==> config.mk <==
export PLATFORM = ihp-sg13g2
export DESIGN_NAME = calc_core
export DESIGN_NICKNAME = d
export VERILOG_FILES = /design/src/rtl/calc_pkg.sv /design/src/rtl/calc_muldiv.sv /design/src/rtl/calc_core.sv
export SDC_FILE = /design/constraint.sdc
export NUM_CORES = 1
export LEC_CHECK = 0
export BUFFER_PORTS_ARGS = -buffer_cell sg13g2_buf_2
export CAP_MARGIN = 20
export CORE_AREA = 20 20 201 204
export DETAILED_ROUTE_END_ITERATION = 6
export DIE_AREA = 0 0 221 224
export HOLD_SLACK_MARGIN = 0.15
export SETUP_SLACK_MARGIN = 0.5
export SLEW_MARGIN = 20
export SYNTH_ARGS = -nofsm -noshare
export SYNTH_HDL_FRONTEND = slang
export SYNTH_SLANG_ARGS = --single-unit
==> constraint.sdc <==
create_clock -name clk -period 3.3 [get_ports clk]
set_clock_uncertainty 0.1 [all_clocks]
set_input_delay 0.165 -clock clk [delete_from_list [all_inputs] [get_ports clk]]
set_output_delay 0.165 -clock clk [all_outputs]
set_load 0.01 [all_outputs]
==> src/rtl/calc_pkg.sv <==
// calc_pkg: shared definitions for the calculator core.
//   - opcode encodings OP_ADD..OP_XOR (8..15 are illegal)
//   - FSM state enum
//   - key codes as seen after synchronisation
//   - status LED patterns
//   - small opcode classification helpers
package calc_pkg;

  localparam logic [3:0] OP_ADD = 4'd0;
  localparam logic [3:0] OP_SUB = 4'd1;
  localparam logic [3:0] OP_MUL = 4'd2;
  localparam logic [3:0] OP_DIV = 4'd3;
  localparam logic [3:0] OP_MOD = 4'd4;
  localparam logic [3:0] OP_AND = 4'd5;
  localparam logic [3:0] OP_OR  = 4'd6;
  localparam logic [3:0] OP_XOR = 4'd7;

  typedef enum logic [2:0] {
    ST_IDLE = 3'd0,
    ST_EXEC = 3'd1,
    ST_ITER = 3'd2,
    ST_DONE = 3'd3,
    ST_ERR  = 3'd4
  } state_e;

  localparam logic [1:0] KEY_NONE = 2'b00;
  localparam logic [1:0] KEY_A    = 2'b01;
  localparam logic [1:0] KEY_B    = 2'b10;
  localparam logic [1:0] KEY_EXEC = 2'b11;

  localparam logic [2:0] LED_READY   = 3'b110;
  localparam logic [2:0] LED_ENTRY_A = 3'b011;
  localparam logic [2:0] LED_ENTRY_B = 3'b101;
  localparam logic [2:0] LED_BUSY    = 3'b111;
  localparam logic [2:0] LED_ERR     = 3'b000;

  function automatic logic op_is_legal(input logic [3:0] op);
    return (op <= OP_XOR);
  endfunction

  function automatic logic op_is_divmod(input logic [3:0] op);
    return (op == OP_DIV) || (op == OP_MOD);
  endfunction

  function automatic logic op_is_iter(input logic [3:0] op);
    return (op == OP_MUL) || op_is_divmod(op);
  endfunction

endpackage

==> src/rtl/calc_muldiv.sv <==
// calc_muldiv: iterative unsigned multiplier / restoring divider.
//   clk, rst        : clock, synchronous active-high reset (control only)
//   start_i         : one-cycle launch; operands sampled in this cycle
//   div_i           : 0 = multiply a_i*b_i, 1 = divide a_i/b_i
//   a_i, b_i        : WIDTH-bit unsigned operands
//   done_o          : high for one cycle, WIDTH cycles after start_i
//   acc_o           : product, or {remainder, quotient}; valid with done_o
// The first step is folded into the launch cycle so the final value is
// already registered in the cycle done_o is high.
module calc_muldiv
  import calc_pkg::*;
#(
  parameter int WIDTH = 8
) (
  input  logic               clk,
  input  logic               rst,
  input  logic               start_i,
  input  logic               div_i,
  input  logic [WIDTH-1:0]   a_i,
  input  logic [WIDTH-1:0]   b_i,
  output logic               done_o,
  output logic [2*WIDTH-1:0] acc_o
);

  localparam int RW    = 2 * WIDTH;
  localparam int CNT_W = $clog2(WIDTH + 1);

  logic [RW-1:0]    acc_q, acc_d;
  logic [WIDTH-1:0] opd_q, opd_d;
  logic             div_q, div_d;
  logic             run_q, run_d;
  logic [CNT_W-1:0] cnt_q, cnt_d;

  // acc = {partial product, remaining multiplier bits}
  function automatic logic [RW-1:0] mul_step(input logic [RW-1:0]    acc,
                                             input logic [WIDTH-1:0] mcand);
    logic [WIDTH:0] sum;
    sum = {1'b0, acc[RW-1:WIDTH]} + (acc[0] ? {1'b0, mcand} : '0);
    return {sum, acc[WIDTH-1:1]};
  endfunction

  // acc = {partial remainder, dividend/quotient bits}; a wrapped W-bit
  // difference is exact whenever the trial subtraction succeeds
  function automatic logic [RW-1:0] div_step(input logic [RW-1:0]    acc,
                                             input logic [WIDTH-1:0] dvsr);
    logic [WIDTH:0]   rem_sh;
    logic [WIDTH-1:0] diff;
    logic             ge;
    rem_sh = {acc[RW-1:WIDTH], acc[WIDTH-1]};
    ge     = (rem_sh >= {1'b0, dvsr});
    diff   = rem_sh[WIDTH-1:0] - dvsr;
    return ge ? {diff, acc[WIDTH-2:0], 1'b1}
              : {rem_sh[WIDTH-1:0], acc[WIDTH-2:0], 1'b0};
  endfunction

  always_comb begin
    acc_d = acc_q;
    opd_d = opd_q;
    div_d = div_q;
    run_d = run_q;
    cnt_d = cnt_q;
    if (start_i) begin
      opd_d = div_i ? b_i : a_i;
      div_d = div_i;
      acc_d = div_i ? div_step({{WIDTH{1'b0}}, a_i}, b_i)
                    : mul_step({{WIDTH{1'b0}}, b_i}, a_i);
      run_d = 1'b1;
      cnt_d = CNT_W'(1);
    end else if (run_q) begin
      if (cnt_q == CNT_W'(WIDTH)) begin
        run_d = 1'b0;
      end else begin
        acc_d = div_q ? div_step(acc_q, opd_q) : mul_step(acc_q, opd_q);
        cnt_d = cnt_q + CNT_W'(1);
      end
    end
  end

  always_ff @(posedge clk) begin
    if (rst) begin
      run_q <= 1'b0;
      cnt_q <= '0;
    end else begin
      run_q <= run_d;
      cnt_q <= cnt_d;
    end
  end

  always_ff @(posedge clk) begin
    acc_q <= acc_d;
    opd_q <= opd_d;
    div_q <= div_d;
  end

  assign done_o = run_q && (cnt_q == CNT_W'(WIDTH));
  assign acc_o  = acc_q;

endmodule

==> src/rtl/calc_core.sv <==
// calc_core: parametrised calculator core.
//   clk, rst     : clock, synchronous active-high reset
//   in_number    : 4-bit digit from switches
//   arif         : opcode, latched on the execute event
//   key          : 01 shift digit into A, 10 into B, 11 execute
//   result       : 2*WIDTH-bit result of the last completed operation
//   result_valid : result holds a completed operation (DONE)
//   busy         : iterative multiply/divide in progress
//   error        : illegal opcode or divide-by-zero (ERR)
//   led          : status pattern for the display front end
// Build option: define KEY_DEBOUNCE_EN to debounce each synchronised key
// bit for DEB_CYCLES cycles; otherwise DEB_CYCLES only gets range-checked.
module calc_core
  import calc_pkg::*;
#(
  parameter int WIDTH       = 8,
  parameter int SYNC_STAGES = 2,
  parameter int DEB_CYCLES  = 50000
) (
  input  logic               clk,
  input  logic               rst,
  input  logic [3:0]         in_number,
  input  logic [3:0]         arif,
  input  logic [1:0]         key,
  output logic [2*WIDTH-1:0] result,
  output logic               result_valid,
  output logic               busy,
  output logic               error,
  output logic [2:0]         led
);

  localparam int RW = 2 * WIDTH;

  if (WIDTH < 4 || (WIDTH % 4) != 0) begin : g_bad_width
    $error("calc_core: WIDTH must be a multiple of 4 and at least 4");
  end
  if (SYNC_STAGES < 1) begin : g_bad_sync
    $error("calc_core: SYNC_STAGES must be at least 1");
  end
  if (DEB_CYCLES < 1) begin : g_bad_deb
    $error("calc_core: DEB_CYCLES must be at least 1");
  end

  logic [1:0] sync_q [SYNC_STAGES];
  logic [1:0] key_s;
  logic [1:0] key_clean;
  logic [1:0] key_prev_q;
  logic       ev;

  always_ff @(posedge clk) begin
    if (rst) begin
      for (int i = 0; i < SYNC_STAGES; i++) sync_q[i] <= KEY_NONE;
    end else begin
      sync_q[0] <= key;
      for (int i = 1; i < SYNC_STAGES; i++) sync_q[i] <= sync_q[i-1];
    end
  end

  assign key_s = sync_q[SYNC_STAGES-1];

`ifdef KEY_DEBOUNCE_EN
  localparam int DEB_W = $clog2(DEB_CYCLES + 1);

  logic [1:0]       deb_q;
  logic [DEB_W-1:0] deb_cnt_q [2];

  // a bit only follows key_s after DEB_CYCLES consecutive differing samples
  always_ff @(posedge clk) begin
    if (rst) begin
      deb_q <= KEY_NONE;
      for (int b = 0; b < 2; b++) deb_cnt_q[b] <= '0;
    end else begin
      for (int b = 0; b < 2; b++) begin
        if (key_s[b] == deb_q[b]) begin
          deb_cnt_q[b] <= '0;
        end else if (deb_cnt_q[b] == DEB_W'(DEB_CYCLES - 1)) begin
          deb_q[b]     <= key_s[b];
          deb_cnt_q[b] <= '0;
        end else begin
          deb_cnt_q[b] <= deb_cnt_q[b] + DEB_W'(1);
        end
      end
    end
  end

  assign key_clean = deb_q;
`else
  assign key_clean = key_s;
`endif

  always_ff @(posedge clk) begin
    if (rst) key_prev_q <= KEY_NONE;
    else     key_prev_q <= key_clean;
  end

  // only a release-to-press edge counts; 01->11 without 00 is not an event
  assign ev = (key_prev_q == KEY_NONE) && (key_clean != KEY_NONE);

  function automatic logic [RW-1:0] alu(input logic [3:0]       op,
                                        input logic [WIDTH-1:0] a,
                                        input logic [WIDTH-1:0] b);
    logic        [WIDTH:0] sum;
    logic signed [WIDTH:0] diff;
    sum  = {1'b0, a} + {1'b0, b};
    diff = signed'({1'b0, a}) - signed'({1'b0, b});
    case (op)
      OP_ADD:  return RW'(sum);
      OP_SUB:  return {{(WIDTH-1){diff[WIDTH]}}, diff};
      OP_AND:  return RW'(a & b);
      OP_OR:   return RW'(a | b);
      OP_XOR:  return RW'(a ^ b);
      default: return '0;
    endcase
  endfunction

  state_e           state_q, state_d;
  logic [WIDTH-1:0] a_q, a_d;
  logic [WIDTH-1:0] b_q, b_d;
  logic [3:0]       op_q, op_d;
  logic [RW-1:0]    result_q, result_d;
  logic [2:0]       idle_led_q, idle_led_d;
  logic             md_start;
  logic             md_div;
  logic             md_done;
  logic [RW-1:0]    md_acc;

  assign md_div = (op_q != OP_MUL);

  calc_muldiv #(
    .WIDTH (WIDTH)
  ) u_muldiv (
    .clk     (clk),
    .rst     (rst),
    .start_i (md_start),
    .div_i   (md_div),
    .a_i     (a_q),
    .b_i     (b_q),
    .done_o  (md_done),
    .acc_o   (md_acc)
  );

  always_comb begin
    state_d    = state_q;
    a_d        = a_q;
    b_d        = b_q;
    op_d       = op_q;
    result_d   = result_q;
    idle_led_d = idle_led_q;
    md_start   = 1'b0;
    case (state_q)
      ST_IDLE, ST_DONE, ST_ERR: begin
        if (ev) begin
          case (key_clean)
            KEY_A: begin
              a_d        = WIDTH'({a_q, in_number});
              idle_led_d = LED_ENTRY_A;
              state_d    = ST_IDLE;
            end
            KEY_B: begin
              b_d        = WIDTH'({b_q, in_number});
              idle_led_d = LED_ENTRY_B;
              state_d    = ST_IDLE;
            end
            KEY_EXEC: begin
              op_d       = arif;
              idle_led_d = LED_READY;
              state_d    = ST_EXEC;
            end
            default: ;
          endcase
        end
      end
      ST_EXEC: begin
        if (!op_is_legal(op_q) || (op_is_divmod(op_q) && b_q == '0)) begin
          result_d = '0;
          state_d  = ST_ERR;
        end else if (op_is_iter(op_q)) begin
          md_start = 1'b1;
          state_d  = ST_ITER;
        end else begin
          result_d = alu(op_q, a_q, b_q);
          state_d  = ST_DONE;
        end
      end
      ST_ITER: begin
        if (md_done) begin
          result_d = (op_q == OP_MOD) ? {{WIDTH{1'b0}}, md_acc[RW-1:WIDTH]}
                                      : md_acc;
          state_d  = ST_DONE;
        end
      end
      default: state_d = ST_IDLE;
    endcase
  end

  always_ff @(posedge clk) begin
    if (rst) begin
      state_q    <= ST_IDLE;
      a_q        <= '0;
      b_q        <= '0;
      result_q   <= '0;
      idle_led_q <= LED_READY;
    end else begin
      state_q    <= state_d;
      a_q        <= a_d;
      b_q        <= b_d;
      result_q   <= result_d;
      idle_led_q <= idle_led_d;
    end
  end

  always_ff @(posedge clk) begin
    op_q <= op_d;
  end

  always_comb begin
    case (state_q)
      ST_ITER: led = LED_BUSY;
      ST_DONE: led = LED_READY;
      ST_ERR:  led = LED_ERR;
      default: led = idle_led_q;
    endcase
  end

  assign result       = result_q;
  assign result_valid = (state_q == ST_DONE);
  assign busy         = (state_q == ST_ITER);
  assign error        = (state_q == ST_ERR);

endmodule
==> run_results.csv, run 1 <==
group,metric,value,unit
grt,grt_pass1_wl,37.1,mm
yosys,yosys.area_share.simple,0.262,
yosys,synth_cell_type_count,38,
drt,drt_iter0_drc,294,
yosys,synth-seq-cells,78,
grt,grt_util_metal3,0.105,
yosys,synth.most_common_cell,"a21oi_1",
sta,tightestPinTransition,0.514,ns
run,max-cap-violations,0,
hold_path,hold_class,"flip-flop to flip-flop",
cells_and_area,area_growth,13.7,%
yosys,muxShareOfSynthArea,0.0364,
sta,fin_crit_sh,0.636,
run_status,violations,"fanout limit",
setup_path,arrival,2.15,ns
clocking,cts_setup_buffers,0,
grt,top_usage_layer,"Metal2",
pwr,vdd_drop_max,0.00508,V
floorplan,core-area,0.0321,mm^2
yosys,avgSynthCellArea,13.5,um^2
cells_and_area,layoutNonFillerInstCount,941,
yosys,syn_area,0.0110,mm^2
yosys,synthTopCellsByCount,"94 x a21oi_1, 89 x nand2_1, 89 x o21ai_1, 78 x dfrbpq_1, 78 x nor2_1",
sta,slew_headroom,0.795,
drt,viasPerCell,6.20,
setup_path,reg2regPathDepth,10,
grt,grt_pass1_vias,5741,
yosys,ys_warn_count,1,
cells_and_area,nets,953,
drt,drt_pass1_iterations,4,
drt,wirelength,23.5,mm
setup_path,criticalPathCategory,"flip-flop to flip-flop",
cells_and_area,utilization,0.388,
yosys,postSynthCellCount,809,
sta,slew_violations,0,
drt,drc,0,
place,pre_cts_slack,1.22,ns
grt,grt_usage,0.0644,
sta,timing.setup.tns,0,ns
clocking,clk_pin_slew,0.03,ns
grt,grt_max_degree,17,
clocking,clock-sinks,78,
yosys,synth_xor_area_frac,0.0570,
drt,wl_per_cell,25.0,um
place,place_area,0.0114,mm^2
cells_and_area,num_antenna_cells,0,
setup_path,startpoint_type,"flip-flop",
hold_path,min_path_cells,1,
setup_path,critPathMaxFanout,8,
setup_path,required,3.35,ns
clocking,cts_tree,"done",
sta,setup_ws,1.20,ns
grt,metal4_usage,0.000700,
clocking,ctsRootBufferMaster,"buf_8",
floorplan,die_h,224,um
grt,globalRouteOverflowTotal,0,
cells_and_area,drive_gt1_frac,0.0680,
grt,grt_use_metal2,0.157,
drt,antenna_left,0,
yosys,synth_compound_area_frac,0.208,
yosys,ys.flop_type,"dfrbpq_1",
floorplan,io_pins,34,
place,dp.cells,907,
pwr,p_per_area,291,mW/mm^2
place,place_congestion,0.495,
yosys,yosysTopAreaCellShare,0.349,
sta,drv_fanout,1,
grt,antenna_found_initial,0,
sta,min_period,2.10,ns
run_status,outcome,"finished, violations left",
yosys,seq_area_frac_synth,0.349,
floorplan,initial_core_util,0.342,
cells_and_area,design_area,0.0125,mm^2
sta,fmax,0.476,GHz
yosys,synth_largest_area_cell,"dfrbpq_1",
clocking,cts.path.max_buffers,2,
cells_and_area,fill_cells,2073,
place,port_buffers,33,
floorplan,die_area,0.0495,mm^2
sta,hold_viol_final,0,
floorplan,die_w,221,um
floorplan,nWellTaps,0,
place,hpwl,18.7,mm
sta,rsz0062_at_grt,"no",
yosys,synth_comb_area_leader,"simple AND/OR/NAND/NOR gates",
sta,setup_viol,0,
drt,routed-via-count,5835,
clocking,cts_max_level,4,
clocking,clk_latency,0.30,ns
floorplan,rows,47,
yosys,synth_area_leaders,"dfrbpq_1 35%, a21oi_1 7.8%, o21ai_1 7.4%, nand2_1 5.9%, nor2_1 5.2%",
setup_path,end_kind,"flip-flop",
pwr,leakagePower,1280,nW
clocking,cts_buffers,17,
cell usage in the layout, fill, tap and decap left out, types with 9 or more instances in the layout:
master	synthesis	layout
mux2_1	22	22
xnor2_1	29	29
xor2_1	14	14
dfrbpq_1	78	78
nand3_1	15	15
nor3_1	25	25
buf_1	44	65
a221oi_1	19	19
tiehi	1	78
nand2_1	89	89
nor2b_1	38	38
nor4_1	9	9
or2_1	10	10
nor2_1	78	78
nand2b_1	25	25
a22oi_1	12	12
a21o_1	13	13
inv_1	19	21
o21ai_1	89	89
and2_1	22	22
dlygate4sd3_1	0	15
a21oi_1	94	94
buf_16	0	16
buf_2	13	33
through the flow:
stage	power, W	hold slack (ns)
after CTS	0.00363	0.162
after global routing	0.00381	0.162
after global placement	0.00256	0.151
after floorplan	0.00243	0.146
after detailed placement	0.00257	0.152
final	0.00362	0.158
worst max-delay path, cell delays in order, from the launching register on:
cell and delay [ns]:
dfrbpq_1 0.22, buf_1 0.20, nand2b_1 0.11, a221oi_1 0.23, nor4_1 0.10, o21ai_1 0.05, nand4_1 0.39, a21o_1 0.21
xnor2_1 0.09, mux2_1 0.12, a221oi_1 0.13
registers in the layout, indices dropped and copies added, names as in the netlist:
| name | count |
|---|---|
| result | 16 |
| u_muldiv.acc_o | 16 |
| a_q | 8 |
| b_q | 8 |
| u_muldiv.opd_q | 8 |
| op_q | 4 |
| sync_q | 4 |
| u_muldiv.cnt_q | 4 |
| idle_led_q | 3 |
| state_q | 3 |
| key_prev_q | 2 |
| u_muldiv.div_q | 1 |
| u_muldiv.run_q | 1 |
final timing paths:
check	from	to	slack, ns
setup / recovery	u_muldiv.acc_o[11]$_DFFE_PP_	u_muldiv.acc_o[13]$_DFFE_PP_	1.20
hold / removal	sync_q[0][0]$_SDFF_PP0_	sync_q[0][2]$_SDFF_PP0_	0.16
setup reg to reg	u_muldiv.acc_o[11]$_DFFE_PP_	u_muldiv.acc_o[13]$_DFFE_PP_	1.20
hold reg to reg	sync_q[0][0]$_SDFF_PP0_	sync_q[0][2]$_SDFF_PP0_	0.16
where the power goes:
group	switching [W]	internal (W)
sequential	0.000135	0.00148
clock	0.000313	0.000727
combinational	0.000556	0.000414
area by class of cell:
class,instances,area (um^2),share of cell area
inverters,21,118,0.00947
clock buffers,17,749,0.0602
repair buffers,113,1020,0.0816
multi-input cells,632,6170,0.496
clock inverters,2,10.9,0.000874
tie cells,78,566,0.0455
flip-flops and latches,78,3820,0.307
repair_timing:
item	4_1_cts	5_1_grt
gates resized for setup	0	0
hold buffers	15	0
endpoints found under the hold margin	34	0
cell families (layout without fill, tap and decap cells):
group,after synthesis,in the layout
and+or+nand+nor,337,337
AOI/OAI and AO/OA,230,230
buffers and inverters,98,153
DFF,78,78
xor gates and xnor gates,43,43
muxes,22,22
other,1,78
per-layer routing:
metal	vias to the layer above	wire length, um
Metal3	168	10600
Metal2	2657	12100
Metal5	-	0
Metal1	3010	-
Metal4	0	828
(Power assumes the default switching activity.)
==> run 2, diff against run 1 <==
--- a/config.mk
+++ b/config.mk
@@ -5,11 +5,12 @@
 export SDC_FILE = /design/constraint.sdc
 export NUM_CORES = 1
 export LEC_CHECK = 0
+export ABC_AREA = 1
 export BUFFER_PORTS_ARGS = -buffer_cell sg13g2_buf_2
 export CAP_MARGIN = 20
-export CORE_AREA = 20 20 201 204
+export CORE_AREA = 20 20 192 195
 export DETAILED_ROUTE_END_ITERATION = 6
-export DIE_AREA = 0 0 221 224
+export DIE_AREA = 0 0 212 215
 export HOLD_SLACK_MARGIN = 0.15
 export SETUP_SLACK_MARGIN = 0.5
 export SLEW_MARGIN = 20
==> constraint.sdc (replaced) <==
create_clock -name clk -period 1.72 [get_ports clk]
set_clock_uncertainty 0.1 [all_clocks]
set_input_delay 0.086 -clock clk [delete_from_list [all_inputs] [get_ports clk]]
set_output_delay 0.086 -clock clk [all_outputs]
set_load 0.01 [all_outputs]
==> run_results.csv, run 2 <==
group,metric,value,unit
yosys,seq_area_frac_synth,0.385,
grt,grt_max_degree,17,
yosys,yosysTopAreaCellShare,0.385,
setup_path,end_kind,"flip-flop",
hold_path,hold_class,"flip-flop to flip-flop",
drt,drc,0,
pwr,p_per_area,573,mW/mm^2
sta,hold_viol_final,0,
sta,min_period,1.68,ns
sta,rsz0062_at_grt,"yes",
run,max-cap-violations,0,
place,hpwl,16.8,mm
sta,slew_headroom,0.901,
cells_and_area,fill_cells,1757,
sta,tightestPinTransition,0.247,ns
cells_and_area,final_common_cell,"buf_1",
yosys,syn_area,0.00992,mm^2
floorplan,core-area,0.0292,mm^2
cells_and_area,layout_common_cells,"159 x buf_1, 97 x nand2_1, 85 x o21ai_1",
hold_path,hp-start,"sync_q[0][1]$_SDFF_PP0_",
sta,drv_fanout,1,
clocking,clock-sinks,78,
yosys,synth_cell_type_count,36,
place,place_congestion,0.482,
yosys,synth-seq-cells,78,
run_status,violations,"fanout limit",
clocking,cts_tree,"done",
setup_path,r2r_setup_slack,0.04,ns
drt,wl_per_cell,22.6,um
pwr,leakagePower,1070,nW
drt,viasPerCell,5.61,
drt,antenna_left,0,
grt,grt_pass1_vias,5835,
floorplan,die_h,215,um
drt,routed-via-count,5913,
grt,grt_usage,0.0702,
sta,timing.setup.tns,0,ns
clocking,cts_max_level,4,
setup_path,arrival,1.75,ns
sta,fmax,0.594,GHz
cells_and_area,num_antenna_cells,0,
floorplan,nWellTaps,0,
run_status,outcome,"finished, violations left",
grt,globalRouteOverflowTotal,0,
drt,drt_iter0_drc,367,
yosys,postSynthCellCount,740,
yosys,ys_warn_count,1,
yosys,synth_largest_area_cell,"dfrbpq_1",
yosys,ys.flop_type,"dfrbpq_1",
cells_and_area,area_growth,36.7,%
setup_path,criticalPathCategory,"flip-flop to flip-flop",
floorplan,initial_core_util,0.339,
setup_path,startpoint_type,"flip-flop",
yosys,synth.most_common_cell,"nand2_1",
drt,wirelength,23.8,mm
floorplan,die_area,0.0456,mm^2
pwr,vdd_drop_max,0.0113,V
floorplan,rows,45,
grt,antenna_found_initial,0,
clocking,cts.path.max_buffers,2,
sta,setup_viol,0,
place,port_buffers,33,
setup_path,critPathMaxFanout,3,
clocking,ctsRootBufferMaster,"buf_8",
cells_and_area,drive_gt1_frac,0.253,
clocking,clk_pin_slew,0.03,ns
floorplan,io_pins,34,
clocking,clk_latency,0.30,ns
yosys,synth_area_leaders,"dfrbpq_1 39%, nand2_1 8.9%, o21ai_1 7.8%, a21oi_1 6.6%, nand3_1 6.0%",
clocking,cts_buffers,17,
yosys,synthTopCellsByCount,"121 x nand2_1, 85 x o21ai_1, 78 x dfrbpq_1, 72 x a21oi_1, 66 x nand3_1",
sta,fin_crit_sh,0.979,
setup_path,required,1.79,ns
setup_path,critPathLaunch,"u_muldiv.acc_o[8]$_DFFE_PP_",
floorplan,die_w,212,um
sta,slew_violations,0,
setup_path,timing.rr.start,"u_muldiv.acc_o[8]$_DFFE_PP_",
cells_and_area,nets,1054,
drt,drt_pass1_iterations,5,
grt,grt_pass1_wl,36.5,mm
yosys,avgSynthCellArea,13.4,um^2
pwr,total_power,0.00777,W
-- run 2: layout make-up --
cell class / count / area, um^2 / share of cell area
tie: 78 / 566 / 0.0418
timing repair buffer: 245 / 2510 / 0.185
clock buffer: 29 / 836 / 0.0617
inverter: 82 / 562 / 0.0415
sequential: 78 / 3850 / 0.284
multi-input combinational: 540 / 5220 / 0.385
clock inverter: 2 / 10.9 / 0.000803
-- run 2: final timing paths --
kind | end | depth (start not counted)
max | u_muldiv.acc_o[9]$_DFFE_PP_ | 19
min | sync_q[0][3]$_SDFF_PP0_ | 1
max reg2reg | u_muldiv.acc_o[9]$_DFFE_PP_ | 19
min reg2reg | sync_q[0][3]$_SDFF_PP0_ | 1
-- run 2: report_power, final --
| group | internal, W | switching (W) |
|---|---|---|
| Sequential | 0.00286 | 0.000203 |
| Clock | 0.00147 | 0.000655 |
| Combinational | 0.00116 | 0.00142 |
| Total | 0.00549 | 0.00228 |
-- run 2: metrics by stage --
| stage | cell area, um^2 | setup slack [ns] | hold slack, ns | cells | utilization |
|---|---|---|---|---|---|
| finish | 13600 | 0.0363 | 0.161 | 1054 | 0.464 |
| global route | 13600 | -0.0504 | 0.171 | 1054 | 0.464 |
| CTS | 13100 | 0.152 | 0.163 | 1039 | 0.450 |
| detailed placement | 10800 | -0.108 | 0.142 | 879 | 0.368 |
| global placement | 10800 | -0.0867 | 0.142 | 879 | 0.368 |
| floorplan | 10600 | 0.205 | 0.0761 | 817 | - |
-- run 2: per-layer routing --
| metal | routed length, um | vias up | GRT usage | share of wire |
|---|---|---|---|---|
| Metal5 | 17 | - | 0 | 0.00071 |
| Metal4 | 1270 | 4 | 0.000495 | 0.053 |
| Metal3 | 9930 | 221 | 0.109 | 0.42 |
| Metal2 | 12600 | 2625 | 0.179 | 0.53 |
| Metal1 | - | 3063 | - | - |
-- run 2: worst max-delay path, stage by stage, from the launching register on --
cell,delay [ns]
dfrbpq_2,0.20
inv_4,0.03
nand2_2,0.04
buf_1,0.07
buf_1,0.07
buf_1,0.07
buf_1,0.06
buf_1,0.06
buf_1,0.06
buf_1,0.07
buf_1,0.08
buf_1,0.07
buf_1,0.06
buf_1,0.06
nand2b_1,0.06
xnor2_1,0.11
a21oi_2,0.07
o21ai_1,0.06
nand2_1,0.06
nand3_1,0.08
-- run 2: kinds of logic (layout without fill, tap and decap cells) --
logic type	after synthesis	in the layout	synth area share
flip-flops	78	78	0.385
AND/OR/NAND/NOR	332	332	0.285
other	1	78	0.000732
AO/OA/AOI/OAI	189	189	0.186
multiplexers	2	2	0.00366
XOR/XNOR	17	17	0.0249
buffers and inverters	121	358	0.115
-- run 2: repair_timing --
| item | CTS | global route |
|---|---|---|
| resized for setup | 89 | 57 |
| setup endpoints to repair | 70 | 75 |
| pin swaps | 34 | 31 |
| setup buffers | 116 | 15 |
| endpoints found under the hold margin | 29 | 0 |
| hold buffers | 13 | 0 |
==> run 3, diff against run 2 <==
--- a/config.mk
+++ b/config.mk
@@ -5,13 +5,14 @@
 export SDC_FILE = /design/constraint.sdc
 export NUM_CORES = 1
 export LEC_CHECK = 0
-export ABC_AREA = 1
+export ABC_CLOCK_PERIOD_IN_PS = 1720
 export BUFFER_PORTS_ARGS = -buffer_cell sg13g2_buf_2
 export CAP_MARGIN = 20
-export CORE_AREA = 20 20 192 195
+export CORE_AREA = 20 20 201 204
 export DETAILED_ROUTE_END_ITERATION = 6
-export DIE_AREA = 0 0 212 215
+export DIE_AREA = 0 0 221 224
 export HOLD_SLACK_MARGIN = 0.15
+export PLACE_DENSITY = 0.56
 export SETUP_SLACK_MARGIN = 0.5
 export SLEW_MARGIN = 20
 export SYNTH_ARGS = -nofsm -noshare
==> run_results.csv, run 3 (synthesis results as in run 1) <==
group,metric,value,unit
drt,drt_iter0_drc,308,
sta,hold_viol_final,0,
floorplan,io_pins,34,
cells_and_area,layout_common_cells,"167 x buf_1, 89 x o21ai_1, 78 x nand2_1, 78 x tiehi, 75 x a21oi_1",
floorplan,die_w,221,um
setup_path,arrival,1.70,ns
clocking,clk_pin_slew,0.03,ns
grt,antenna_found_initial,0,
pwr,vdd_drop_max,0.0129,V
place,place_area,0.0122,mm^2
cells_and_area,nets,1099,
sta,setup_viol,0,
pwr,p_per_area,516,mW/mm^2
cells_and_area,area_growth,34.8,%
setup_path,startpoint_type,"flip-flop",
hold_path,hp-start,"sync_q[0][0]$_SDFF_PP0_",
drt,viasPerCell,5.70,
sta,timing.setup.tns,0,ns
grt,globalRouteOverflowTotal,0,
sta,slew_violations,0,
clocking,cts.path.max_buffers,2,
floorplan,nWellTaps,0,
drt,drc,0,
cells_and_area,ff_latch_area,0.00386,mm^2
clocking,cts_tree,"done",
clocking,clock-sinks,78,
grt,grt_pass1_vias,6277,
cells_and_area,multi_input_area,0.00659,mm^2
setup_path,criticalPathCategory,"flip-flop to flip-flop",
floorplan,core-area,0.0321,mm^2
place,port_buffers,33,
place,hpwl,20.0,mm
run,max-cap-violations,0,
run_status,violations,"fanout limit",
place,place_congestion,0.489,
clocking,cts_buffers,17,
setup_path,critPathMaxFanout,5,
sta,min_period,1.64,ns
drt,routed-via-count,6264,
drt,drt_pass1_iterations,4,
sta,fmax,0.610,GHz
sta,fin_crit_sh,0.953,
floorplan,initial_core_util,0.342,
floorplan,die_h,224,um
grt,grt_max_degree,17,
drt,wirelength,26.6,mm
clocking,ctsRootBufferMaster,"buf_8",
setup_path,required,1.78,ns
sta,tightestPinTransition,0.260,ns
sta,rsz0062_at_grt,"yes",
grt,grt_usage,0.0705,
cells_and_area,drive_gt1_frac,0.216,
clocking,clk_latency,0.31,ns
pwr,leakagePower,1160,nW
cells_and_area,num_antenna_cells,0,
sta,slew_headroom,0.896,
drt,antenna_left,0,
cells_and_area,fill_cells,2018,
setup_path,end_kind,"flip-flop",
drt,wl_per_cell,24.2,um
setup_path,timing.rr.start,"u_muldiv.opd_q[4]$_DFFE_PP_",
sta,drv_fanout,1,
cells_and_area,design_area,0.0148,mm^2
clocking,cts_max_level,4,
hold_path,hold_class,"flip-flop to flip-flop",
cells_and_area,final_common_cell,"buf_1",
floorplan,die_area,0.0495,mm^2
grt,grt_pass1_wl,40.4,mm
floorplan,rows,47,
setup_path,critPathLaunch,"u_muldiv.opd_q[4]$_DFFE_PP_",
run_status,outcome,"finished, violations left",
-- run 3: where the power goes --
group | internal [W] | switching [W]
Combinational | 0.00112 | 0.00134
Clock | 0.00147 | 0.000635
Sequential | 0.00285 | 0.000199
Total | 0.00545 | 0.00217
-- run 3: path summary, 6_finish.rpt --
| path | endpoint | slack [ns] | depth (start not counted) |
|---|---|---|---|
| setup reg to reg | u_muldiv.acc_o[13]$_DFFE_PP_ | 0.08 | 9 |
| hold reg to reg | sync_q[0][2]$_SDFF_PP0_ | 0.16 | 1 |
| setup / recovery | u_muldiv.acc_o[13]$_DFFE_PP_ | 0.08 | 9 |
| hold / removal | sync_q[0][2]$_SDFF_PP0_ | 0.16 | 1 |
-- run 3: worst max-delay path: stages, from the launching register on --
cell	delay (ns)
dfrbpq_2	0.20
nand2b_1	0.10
a221oi_1	0.25
nor4_1	0.11
o21ai_1	0.05
nand4_1	0.16
a21o_1	0.17
xnor2_1	0.10
mux2_1	0.13
a221oi_1	0.13
-- run 3: repair_timing --
| item | 4_1_cts | 5_1_grt |
|---|---|---|
| hold buffers | 12 | 0 |
| resized for setup | 91 | 72 |
| endpoints found under the hold margin | 27 | 0 |
| setup endpoints to repair | 72 | 77 |
| pin swaps | 41 | 56 |
| setup buffers | 40 | 37 |
-- run 3: through the flow --
stage / total power (W) / cells / hold WS [ns] / setup slack, ns / util
3_5_place_dp: 0.00515 / 979 / 0.140 / 0.0435 / 0.380
3_3_place_gp: 0.00516 / 979 / 0.139 / 0.0214 / 0.380
4_1_cts: 0.00746 / 1062 / 0.158 / 0.123 / 0.437
2_1_floorplan: 0.00476 / 886 / 0.0761 / 0.0988 / -
6_report: 0.00762 / 1099 / 0.156 / 0.0803 / 0.460
5_1_grt: 0.00801 / 1099 / 0.177 / 0.0112 / 0.460
-- run 3: final cells by class --
cell class	instances	share of cell area
multi-input combinational	632	0.446
inverter	21	0.00811
tie	78	0.0383
clock inverter	2	0.000737
sequential	78	0.262
timing repair buffer	259	0.188
clock buffer	29	0.0567
-- run 3: per-layer routing --
layer | vias up | global-route usage | wire length [um]
Metal5 | - | 0 | 0
Metal4 | 0 | 0.000350 | 668
Metal3 | 125 | 0.113 | 11300
Metal2 | 2828 | 0.175 | 14600
Metal1 | 3311 | - | -
